$ cat src/rtl/uart_rx_param_if.sv
// uart_rx_param_if: serial line plus word handshake and error strobes of the UART receiver
interface uart_rx_param_if #(
    parameter int DATA_BITS = 8
);
    logic                 rxd;
    logic [DATA_BITS-1:0] rx_data;
    logic                 rx_valid;
    logic                 rx_ready;
    logic                 frame_err;
    logic                 parity_err;
    logic                 overrun_err;
    logic                 busy;

    modport master (
        input  rxd, rx_ready,
        output rx_data, rx_valid, frame_err, parity_err, overrun_err, busy
    );

    modport slave (
        output rxd, rx_ready,
        input  rx_data, rx_valid, frame_err, parity_err, overrun_err, busy
    );
endinterface

$ cat src/rtl/uart_rx_param.sv
// uart_rx_param: parametrised UART receiver with majority-vote sampling, error strobes and valid/ready output
module uart_rx_param #(
    parameter int CLKS_PER_BIT = 16,
    parameter int DATA_BITS    = 8,
    parameter int PARITY       = 0,
    parameter int STOP_BITS    = 1
) (
    input  logic              clk,
    input  logic              n_rst,
    uart_rx_param_if.master   bus
);
    localparam int MID = CLKS_PER_BIT / 2;
    localparam int CW  = $clog2(CLKS_PER_BIT);

    typedef enum logic [2:0] {S_IDLE, S_START, S_DATA, S_PAR, S_STOP, S_WAIT_HIGH} state_t;

    state_t               r_state;
    logic                 r_sync1, r_sync2, r_rs_d;
    logic [CW-1:0]        r_cnt;
    logic [3:0]           r_bit_idx;
    logic                 r_s0, r_s1;
    logic [DATA_BITS-1:0] r_shift;
    logic                 r_par_bad;
    logic [DATA_BITS-1:0] r_rx_data;
    logic                 r_rx_valid;
    logic                 r_frame_err, r_parity_err, r_overrun_err;
    logic                 w_rs, w_maj, w_dec, w_end;

    assign w_rs  = r_sync2;
    assign w_maj = (r_s0 & r_s1) | (r_s0 & w_rs) | (r_s1 & w_rs);
    assign w_dec = r_cnt == CW'(MID + 1);
    assign w_end = r_cnt == CW'(CLKS_PER_BIT - 1);

    assign bus.rx_data     = r_rx_data;
    assign bus.rx_valid    = r_rx_valid;
    assign bus.frame_err   = r_frame_err;
    assign bus.parity_err  = r_parity_err;
    assign bus.overrun_err = r_overrun_err;
    assign bus.busy        = r_state != S_IDLE;

    // Two-flop synchroniser plus one delayed copy for falling-edge detection; idles high
    always_ff @(posedge clk or negedge n_rst) begin
        if (!n_rst) begin
            r_sync1 <= 1'b1;
            r_sync2 <= 1'b1;
            r_rs_d  <= 1'b1;
        end else begin
            r_sync1 <= bus.rxd;
            r_sync2 <= r_sync1;
            r_rs_d  <= r_sync2;
        end
    end

    // Frame FSM: bit timing, vote capture, shifting, word completion and output handshake
    always_ff @(posedge clk or negedge n_rst) begin
        if (!n_rst) begin
            r_state       <= S_IDLE;
            r_cnt         <= '0;
            r_bit_idx     <= '0;
            r_s0          <= 1'b1;
            r_s1          <= 1'b1;
            r_shift       <= '0;
            r_par_bad     <= 1'b0;
            r_rx_data     <= '0;
            r_rx_valid    <= 1'b0;
            r_frame_err   <= 1'b0;
            r_parity_err  <= 1'b0;
            r_overrun_err <= 1'b0;
        end else begin
            r_frame_err   <= 1'b0;
            r_parity_err  <= 1'b0;
            r_overrun_err <= 1'b0;
            if (r_rx_valid && bus.rx_ready)
                r_rx_valid <= 1'b0;
            if (r_cnt == CW'(MID - 1))
                r_s0 <= w_rs;
            if (r_cnt == CW'(MID))
                r_s1 <= w_rs;
            r_cnt <= (r_state == S_IDLE || w_end) ? '0 : r_cnt + 1'b1;
            case (r_state)
                S_IDLE: begin
                    if (r_rs_d && !w_rs) begin
                        r_state   <= S_START;
                        r_bit_idx <= '0;
                        r_par_bad <= 1'b0;
                    end
                end
                S_START: begin
                    if (w_dec && w_maj)
                        r_state <= S_IDLE;
                    else if (w_end)
                        r_state <= S_DATA;
                end
                S_DATA: begin
                    if (w_dec)
                        r_shift <= {w_maj, r_shift[DATA_BITS-1:1]};
                    if (w_end) begin
                        if (r_bit_idx == 4'(DATA_BITS - 1)) begin
                            r_bit_idx <= '0;
                            r_state   <= (PARITY != 0) ? S_PAR : S_STOP;
                        end else begin
                            r_bit_idx <= r_bit_idx + 1'b1;
                        end
                    end
                end
                S_PAR: begin
                    if (w_dec)
                        r_par_bad <= ^r_shift ^ w_maj ^ (PARITY == 2);
                    if (w_end)
                        r_state <= S_STOP;
                end
                S_STOP: begin
                    if (w_dec && !w_maj) begin
                        r_frame_err <= 1'b1;
                        r_state     <= S_WAIT_HIGH;
                    end else if (w_dec && r_bit_idx == 4'(STOP_BITS - 1)) begin
                        // Leave at mid-bit so a following start bit is caught with no idle gap
                        r_state <= S_IDLE;
                        if (r_par_bad) begin
                            r_parity_err <= 1'b1;
                        end else if (!r_rx_valid || bus.rx_ready) begin
                            r_rx_data  <= r_shift;
                            r_rx_valid <= 1'b1;
                        end else begin
                            r_overrun_err <= 1'b1;
                        end
                    end else if (w_end) begin
                        r_bit_idx <= r_bit_idx + 1'b1;
                    end
                end
                S_WAIT_HIGH: begin
                    if (w_rs)
                        r_state <= S_IDLE;
                end
                default: r_state <= S_IDLE;
            endcase
        end
    end
endmodule

$ cat src/flat_wrapper.sv
// flat-port wrapper written by rule: the top's interface ports become plain ports
module uart_rx_param_flat 
#(
    parameter int CLKS_PER_BIT = 16,
    parameter int DATA_BITS    = 8,
    parameter int PARITY       = 0,
    parameter int STOP_BITS    = 1
)
  (clk, n_rst, bus_rxd, bus_rx_ready, bus_rx_data, bus_rx_valid, bus_frame_err, bus_parity_err, bus_overrun_err, bus_busy);
  uart_rx_param_if #(.DATA_BITS(DATA_BITS)) bus_i ();
  input  logic clk;
  input  logic n_rst;
  input wire logic [$bits(bus_i.rxd)-1:0] bus_rxd;
  input wire logic [$bits(bus_i.rx_ready)-1:0] bus_rx_ready;
  output wire logic [$bits(bus_i.rx_data)-1:0] bus_rx_data;
  output wire logic [$bits(bus_i.rx_valid)-1:0] bus_rx_valid;
  output wire logic [$bits(bus_i.frame_err)-1:0] bus_frame_err;
  output wire logic [$bits(bus_i.parity_err)-1:0] bus_parity_err;
  output wire logic [$bits(bus_i.overrun_err)-1:0] bus_overrun_err;
  output wire logic [$bits(bus_i.busy)-1:0] bus_busy;
  assign bus_i.rxd = bus_rxd;
  assign bus_i.rx_ready = bus_rx_ready;
  assign bus_rx_data = bus_i.rx_data;
  assign bus_rx_valid = bus_i.rx_valid;
  assign bus_frame_err = bus_i.frame_err;
  assign bus_parity_err = bus_i.parity_err;
  assign bus_overrun_err = bus_i.overrun_err;
  assign bus_busy = bus_i.busy;
  uart_rx_param #(.CLKS_PER_BIT(CLKS_PER_BIT), .DATA_BITS(DATA_BITS), .PARITY(PARITY), .STOP_BITS(STOP_BITS)) u_core (.clk(clk), .n_rst(n_rst), .bus(bus_i));
endmodule
$ cat config.mk
export PLATFORM = asap7
export DESIGN_NAME = uart_rx_param_flat
export DESIGN_NICKNAME = d
export VERILOG_FILES = /design/src/rtl/uart_rx_param_if.sv /design/src/rtl/uart_rx_param.sv /design/src/flat_wrapper.sv
export SDC_FILE = /design/constraint.sdc
export NUM_CORES = 1
export LEC_CHECK = 0
export BUFFER_PORTS_ARGS = -buffer_cell BUFx4_ASAP7_75t_R
export CAP_MARGIN = 0
export CORE_ASPECT_RATIO = 0.5
export CORE_MARGIN = 1
export CORE_UTILIZATION = 59
export CORNER = TC
export CTS_CLUSTER_SIZE = 16
export DETAILED_ROUTE_END_ITERATION = 7
export GPL_TIMING_DRIVEN = 0
export PLACE_DENSITY = 0.85
export SLEW_MARGIN = 5
export SYNTH_ARGS = -nofsm -noshare
export SYNTH_HDL_FRONTEND = slang
export SYNTH_SLANG_ARGS = --single-unit
$ cat constraint.sdc
# times in ps, capacitances in fF
create_clock -name clk -period 370 [get_ports clk]
set_input_delay 18.5 -clock clk [delete_from_list [all_inputs] [get_ports clk]]
set_output_delay 18.5 -clock clk [all_outputs]
set_load 1 [all_outputs]
-- Word-level counts from Yosys, hierarchy flattened
Cells that the tools add are included.
- word-level logic and storage cells: 105
- flip-flop bits (word level): 37
- bitwise operators: 8
- equality and inequality tests: 21
- mux-type cells: 38
- reduce and logical (&&, ||, !) cells: 21
- add/subtract/negate cells: 2
- operator list (kind ; count):
    2-to-1 mux 4 bit ; 7
    2-to-1 mux 3 bit ; 9
    2-to-1 mux 1 bit ; 19
    case mux 3 bit (6 select lines) ; 1
    == test 4 bit, second input constant ; 3
    != test 2 x 1 -> 1 bit, second input constant ; 6
    case mux 4 bit (3 select lines) ; 1
    adder 4 x 1 -> 4 bit, second input constant ; 2
    == test 4 x 3 -> 1 bit, second input constant ; 2
    XOR reduction 8 bit ; 1
    AND reduction 7 bit ; 1
    == test 3 x 2 -> 1 bit, second input constant ; 2
    == test 3 bit, second input constant ; 2
    != test 2 bit, second input constant ; 3
    != test 3 x 1 -> 1 bit, second input constant ; 2
    AND reduction 6 bit ; 1
    nonzero test 3 bit ; 2
    logical AND 1 bit ; 5
    AND reduction 5 bit ; 1
    zero test 4 bit ; 1
    bitwise AND 1 bit ; 3
    == test 3 x 1 -> 1 bit, second input constant ; 1
    zero test 1 bit ; 3
    zero test 3 bit ; 1
    8 further kinds ; 11

-- Depth between registers and ports, before layout
Gate-level depths: netlist of run 1.
- depth after elaboration: 7
- depth in mapped cells: 9
- depth with buffers taken out: 6

-- Least setup slack after synthesis of run 1
Ideal clock, no wire load.
- kind: reg-to-reg
- start: register u_core.r_cnt[3]
- end: register u_core.r_rx_data[2], in the netlist u_core.bus.rx_data[2]
- library setup time: 18.8 ps
- arrival: 273.8 ps
- stages on the path, launching flop included: 8
- slack: 77.4 ps
- data required time: 351.2 ps
- cell sequence: DFFASRHQNx1 INVx1 AND4x1 AND5x1 OA21x2 BUFx6f BUFx12f OA21x2
- longest elaborated chain between the ends: 4
- ends and longest elaborated chain (what ; line ; text):
    start, declared ; uart_rx_param.sv:19 ; logic [CW-1:0] r_cnt;
    start signal, assigned ; uart_rx_param.sv:79 ; r_cnt <= (r_state == S_IDLE || w_end) ? '0 : r_cnt + 1'b1;
    == test 4 bit (*) ; uart_rx_param.sv:31 ; assign w_dec = r_cnt == CW'(MID + 1);
    logical AND 1 bit ; uart_rx_param.sv:113 ; if (w_dec && !w_maj) begin
    NOT 1 bit (no source line) ; n/a ;
    AND reduction 5 bit (no source line) (*) ; n/a ;
    end signal, assigned ; uart_rx_param.sv:122 ; r_rx_data <= r_shift;
    end, declared ; uart_rx_param.sv:24 ; logic [DATA_BITS-1:0] r_rx_data;
Every way passes the cells marked *; elsewhere a longest branch is shown, timed or not.
A chain may end at the register's enable or synchronous reset.

-- Worst setup path after layout of run 1
- start: register u_core.r_cnt[3]
- end: register u_core.r_rx_data[1], in the netlist u_core.bus.rx_data[1]
Same word-level chain as after synthesis.

==> flow_summary.yaml, run 1 <==
outcome:
  status: "finished, final reports clean"
cts:
  clock_path_buffers: 2
  cts-root-buf: "BUFx2"
  numCtsBuffers: 5
  cts.reportedPaths.clkPinSlew_ps: 37
  cts_hold_buf: 8
  htreeDepth: 2
  cts_tree: "done"
  postCtsSetupBuffers: 0
  insertion_delay_ps: 56
  ctsResizeCount: 0
  cts.sinks: 37
critical_path:
  arrival_ps: 358
  crit_type: "reg2reg"
  worstSetupEndpointType: "flop"
  start_kind: "flop"
  crit_path_max_fanout: 10
  required_ps: 410
yosys:
  syn_inst: 187
  syn-mean-instance-area_um2: 0.148
  ys_ff_latch: 37
  ys_types: 29
  mappedNetlistArea_um2: 27.6
  synth_warnings: 1
  synth-seq-area-share_pct: 50.7
job:
  drv_cap: 0
timing:
  worst_slew_pin_slew_ps: 145
  timing.final.crit_share_pct: 86.0
  rsz0062_at_grt: "false"
  max_slew_margin_pct: 54.7
  fmax_mhz: 3140
  period_needed_ps: 318
  fin_skew_ps: 6.25
  fin_hold_ws_ps: 3.18
  hold_viol_final: 0
  drv_slew: 0
  setup_viol: 0
  fin_setup_tns_ps: 0
drt:
  drc: 0
  wl_per_cell_um: 1.44
  first_pass_iters: 2
  drtIter0Drc: 28
  detail_route.wirelength_um: 417
  vias_per_cell: 6.19
  antenna_left: 0
  num_vias: 1788
global_route:
  top_usage_layer: "M2"
  gr-total-overflow: 0
  grtUsagem4_pct: 2.74
  grt_max_degree: 33
  first_global_vias: 1652
  gr-usage-m2_pct: 14.3
  grt_pass1_wl_um: 698
  gr-usage-all-layers_pct: 6.63
  grt_use_m3_pct: 13.7
place:
  hpwl_um: 307
  place.port_buffers: 16
  routabilityCongestion: 0.497
die:
  die-area_um2: 79.9
  fp-row-count: 17
  die_w_um: 11.7
  ioPinCount: 17
  core-area_um2: 44.1
  start_util_pct: 62.7
  die_y_um: 6.84
cells_and_area:
  nets: 258
  register_area_um2: 14.0
  most-common-layout-cells: "DFFASRHQNx1, TIEHIx1, INVx1"
  syn2layout_area_growth_pct: 19.6
  fillCellCount: 245
  drive_gt1_share_pct: 32.2
  diodes: 0
  multiInputGateArea_um2: 11.5
worst_hold_path:
  min_path_type: "in2async"
pwr:
  vdd_drop_max_mv: 2.89
  finalPower_uw: 353
  power.density_nw_per_um2: 10700
  power.leakage_uw: 0.0263
==> area by class of cell <==
| class | instances | share of cell area (%) |
|---|---|---|
| buffer | 6 | 2.21 |
| clock buffer | 5 | 1.10 |
| clock inverter | 3 | 0.794 |
| inverter | 31 | 4.10 |
| multi-input combinational | 112 | 34.8 |
| sequential | 37 | 42.4 |
| tap | 34 | 3.00 |
| tie | 37 | 4.90 |
| timing repair buffer | 24 | 6.70 |
==> sequential cells by signal, summed over array words and instances (netlist names) <==
name and cells:
u_core.r_sync1 1, u_core.r_par_bad 1, u_core.r_s1 1, u_core.r_bit_idx 4
u_core.bus.frame_err 1, u_core.r_sync2 1, u_core.r_shift 8, u_core.bus.overrun_err 1
u_core.r_state 3, u_core.bus.rx_data 8, u_core.r_rs_d 1, u_core.bus.rx_valid 1
u_core.bus.parity_err 1, u_core.r_cnt 4, u_core.r_s0 1
==> synth_stat cells (all sizes together) <==
cell type / instances / area (µm²)
AND2: 13 / 1.25
AND3: 8 / 0.714
AND4: 3 / 0.306
AND5: 3 / 0.350
AO21: 8 / 0.700
AO32: 1 / 0.117
AOI21: 8 / 0.933
BUF: 6 / 0.729
DFFASRHQN: 37 / 14.0
INV: 31 / 1.36
MAJ: 1 / 0.131
NAND2: 15 / 1.31
NOR2: 9 / 0.787
OA21: 15 / 1.53
OA211: 1 / 0.117
OAI21: 2 / 0.233
OAI22: 1 / 0.146
OR2: 3 / 0.262
OR3: 7 / 0.627
OR4: 4 / 0.408
OR5: 1 / 0.117
TIEHI: 1 / 0.0437
XNOR2: 9 / 1.44
==> stage by stage <==
stage	instances	area, µm²	worst slack (ps)	util [%]
3_5_place_dp	273	31.8	60.1	72.2
6_report	289	33.1	51.8	74.9
2_1_floorplan	223	29.2	77.4	-
3_3_place_gp	273	31.8	64.1	72.2
4_1_cts	289	33.1	52.6	74.9
5_1_grt	289	33.1	41.0	74.9
==> critical path, stage by stage (launching register included) <==
cell and delay, ps:
DFFASRHQNx1 88, INVx1 31, AND4x1 44, AND5x1 49
OA21x2 27, BUFx6f 22, BUFx12f 20, OA21x2 20
==> per-layer routing <==
metal	wire length [µm]	up-vias
M1	-	701
M2	161	990
M3	215	81
M4	32	14
M5	7	2
M6	0	0
M7	0	-
==> kinds of logic after synthesis <==
| logic type | Yosys count | share of synthesized area [%] |
|---|---|---|
| buffers and inverters | 37 | 7.54 |
| adder cells (fa/ha/maj) | 1 | 0.475 |
| AND/OR/NAND/NOR | 66 | 22.2 |
| XOR/XNOR | 9 | 5.22 |
| other | 1 | 0.158 |
| AO/OA/AOI/OAI | 36 | 13.7 |
| flip-flops | 37 | 50.7 |
==> report_power, final <==
group / internal (µW) / total (µW) / switching (µW)
Sequential: 112 / 129 / 16.4
Combinational: 82.5 / 161 / 78.8
Clock: 18.0 / 62.5 / 44.5
==> final timing paths <==
check,from,endpoint,slack [ps],depth (start not counted)
min reg2reg,u_core.r_sync1,u_core.r_sync2,44,1
min in group clk,bus_rx_ready,u_core.bus.overrun_err,10,4
min,n_rst,u_core.r_s1,3,4
max in group asynchronous,n_rst,u_core.r_bit_idx[1],271,5
max,u_core.r_cnt[3],u_core.bus.rx_data[1],52,7
max reg2reg,u_core.r_cnt[3],u_core.bus.rx_data[1],52,7
(Power assumes the default switching activity.)
==> inputs of run 2 (changes only) <==
--- a/config.mk
+++ b/config.mk
@@ -5,16 +5,17 @@
 export SDC_FILE = /design/constraint.sdc
 export NUM_CORES = 1
 export LEC_CHECK = 0
+export ABC_AREA = 1
 export BUFFER_PORTS_ARGS = -buffer_cell BUFx4_ASAP7_75t_R
 export CAP_MARGIN = 0
-export CORE_ASPECT_RATIO = 0.5
+export CORE_ASPECT_RATIO = 1.25
 export CORE_MARGIN = 1
-export CORE_UTILIZATION = 59
+export CORE_UTILIZATION = 60
 export CORNER = TC
 export CTS_CLUSTER_SIZE = 16
 export DETAILED_ROUTE_END_ITERATION = 7
 export GPL_TIMING_DRIVEN = 0
-export PLACE_DENSITY = 0.85
+export PLACE_DENSITY = 0.86
 export SLEW_MARGIN = 5
 export SYNTH_ARGS = -nofsm -noshare
 export SYNTH_HDL_FRONTEND = slang
==> run 2 against run 1 <==
Compared with the run above:
- setup slack gained 24 ps
- synthesized cell count grew 29%
- clock power grew 6.4%
- first-iteration DRC count grew 18%
- sequential power grew 8%
- sequential share of layout area shrank 7.3 points
- non-clock buffer count shrank 2
- critical path depth is the same
- cell area grew 21%
- fmax grew 8.1%
- final cell count grew 27%
==> flow_summary.yaml, run 2 <==
outcome:
  status: "finished, final reports clean"
place:
  dp.cells: 353
  hpwl_um: 378
  routabilityCongestion: 0.515
  place.port_buffers: 16
cells_and_area:
  nets: 311
  most-common-layout-cells: "INVx1, DFFASRHQNx1, TIEHIx1"
  final_common_cell: "INVx1"
  drive_gt1_share_pct: 27.6
  syn2layout_area_growth_pct: 18.3
  diodes: 0
  fin_cells: 368
pwr:
  power.leakage_uw: 0.0290
  vdd_drop_max_mv: 2.47
  power.density_nw_per_um2: 11100
  finalPower_uw: 441
yosys:
  synth_xor_area_share_pct: 3.33
  synth_warnings: 1
  ys_ff_latch: 37
  mappedNetlistArea_um2: 33.7
  synth_top_area_share_pct: 41.6
  yosys.area_share.simple_pct: 32.6
  ys_types: 27
  yosys-top-cells-count: "INVx1, DFFASRHQNx1, NOR2x1, OAI21x1, NAND2x1"
  yosysMostFrequentCell: "INVx1"
  synth_comb_area_leader: "simple AND/OR/NAND/NOR gates"
  syn-mean-instance-area_um2: 0.140
  synth_top_cell_by_area: "DFFASRHQNx1"
  async_flop_share_pct: 100
  ys_top_cells_by_area: "DFFASRHQNx1, NOR2x1, OAI21x1"
  synthFlopType: "DFFASRHQNx1"
  synth_fa_ha_area_share_pct: 0.389
  synth-seq-area-share_pct: 41.6
  synth_compound_area_share_pct: 13.2
  syn_inst: 241
die:
  fp-row-count: 30
  ioPinCount: 17
  start_util_pct: 62.7
  die-area_um2: 90.4
  die_y_um: 10.4
  die_w_um: 8.71
  core-area_um2: 53.8
drt:
  first_pass_iters: 3
  wl_per_cell_um: 1.35
  detail_route.wirelength_um: 496
  vias_per_cell: 5.55
  drc: 0
  antenna_left: 0
  num_vias: 2044
  drtIter0Drc: 33
cts:
  cts.sinks: 37
  cts_tree: "done"
  numCtsBuffers: 5
  postCtsSetupBuffers: 0
  cts-root-buf: "BUFx2"
  cts.reportedPaths.clkPinSlew_ps: 36
  clock_path_buffers: 2
  insertion_delay_ps: 53
  htreeDepth: 2
critical_path:
  required_ps: 407
  crit_path_max_fanout: 10
  critPathTopFamily: "simple AND/OR/NAND/NOR gates"
  crit_type: "reg2reg"
  critPathMaxStageDelay_ps: 98
  start_kind: "flop"
  cpMaxStageDelayCell: "DFFASRHQNx1"
  critPathMostFrequentCell: "NAND2x2"
  worstSetupEndpointType: "flop"
  critPathBufInv: 2
  arrival_ps: 331
  crit_chain: "INVx3 > NAND3x2 > INVx2 > AND3x2 > NAND2x2 > OAI21x1 > NAND2x2"
worst_hold_path:
  min_path_type: "in2async"
timing:
  fin_skew_ps: 5.04
  hold_viol_final: 0
  setup_viol: 0
  timing.final.crit_share_pct: 79.6
  worst_slew_pin_slew_ps: 139
  rsz0062_at_grt: "false"
  fin_setup_tns_ps: 0
  period_needed_ps: 294
  drv_slew: 0
  fmax_mhz: 3400
  max_slew_margin_pct: 56.6
global_route:
  first_global_vias: 1995
  gr-usage-all-layers_pct: 7.18
  gr-total-overflow: 0
  grt_max_degree: 33
  grt_pass1_wl_um: 849
job:
  drv_cap: 0
-- run 2: cell types whose count changed in the layout (fill, tap and decap cells not counted), moves of 8 or more --
| cell | delta |
|---|---|
| NAND2x2 | +14 |
| NAND3x1 | +9 |
| INVx1 | +9 |
| INVx2 | +8 |
| OAI21x1 | +17 |
| XNOR2x2 | -9 |
| OA21x2 | -12 |
| NOR2x1 | +22 |
-- run 2: cells by family (layout without fill, tap and decap cells) --
logic type,after synthesis,count (layout)
XOR/XNOR,7,7
flip-flops,37,37
adder cells (fa/ha/maj),1,1
other,1,37
AND/OR/NAND/NOR,97,97
buffers and inverters,57,88
AO/OA/AOI/OAI,41,41
-- run 2: metrics by stage --
step / utilization [%] / instance area (µm²) / hold slack, ps / setup WS (ps)
after global placement: 71.9 / 38.7 / 31.0 / 83.5
after floorplan: - / 35.3 / -8.17 / 104
after CTS: 74.1 / 39.9 / 5.18 / 76.3
after global routing: 74.1 / 39.9 / 6.85 / 65.9
after detailed placement: 71.9 / 38.7 / 31.3 / 81.7
final: 74.1 / 39.9 / 9.05 / 75.6
-- run 2: final timing paths --
kind / to / start / cells after the start / slack, ps
min in group clk: u_core.bus.rx_data[6] / bus_rx_ready / 4 / 16
setup / recovery: u_core.bus.rx_data[1] / u_core.r_state[2] / 7 / 76
hold reg to reg: u_core.r_sync2 / u_core.r_sync1 / 1 / 48
hold / removal: u_core.r_sync2 / n_rst / 4 / 9
setup reg to reg: u_core.bus.rx_data[1] / u_core.r_state[2] / 7 / 76
max in group asynchronous: u_core.r_state[1] / n_rst / 5 / 270
-- run 2: worst register-to-register path: stages (launching register included) --
cell	delay, ps
DFFASRHQNx1	98
INVx3	27
NAND3x2	33
INVx2	23
AND3x2	26
NAND2x2	32
OAI21x1	24
NAND2x2	16
-- run 2: what timing repair did --
| item | CTS | global route |
|---|---|---|
| hold endpoints to repair | 38 | 0 |
| gates resized for setup | 0 | 0 |
| hold buffers | 7 | 0 |
-- run 2: power breakdown --
group          total, µW  switching [µW]  internal, µW  leakage (µW)
clock network       66.5            41.3          25.3      0.000759
logic                235             148          86.9        0.0226
registers            139            29.2           110       0.00564
-- run 2: cell type report --
class | count | area, µm²
clock inverter | 2 | 0.160
buffer | 5 | 0.467
multi-input combinational | 146 | 16.7
tie | 37 | 1.62
fill | 269 | 13.9
tap | 60 | 1.75
timing repair buffer | 23 | 2.14
sequential | 37 | 14.0
clock buffer | 6 | 0.539
inverter | 52 | 2.51
-- run 2: metal layers --
metal / track usage, % / up-vias / wire length (µm)
M7: 0 / - / 0
M1: - / 828 / -
M2: 14.0 / 1123 / 168
M5: 2.19 / 0 / 13
M6: 0 / 0 / 0
M4: 1.95 / 19 / 26
M3: 16.5 / 74 / 288
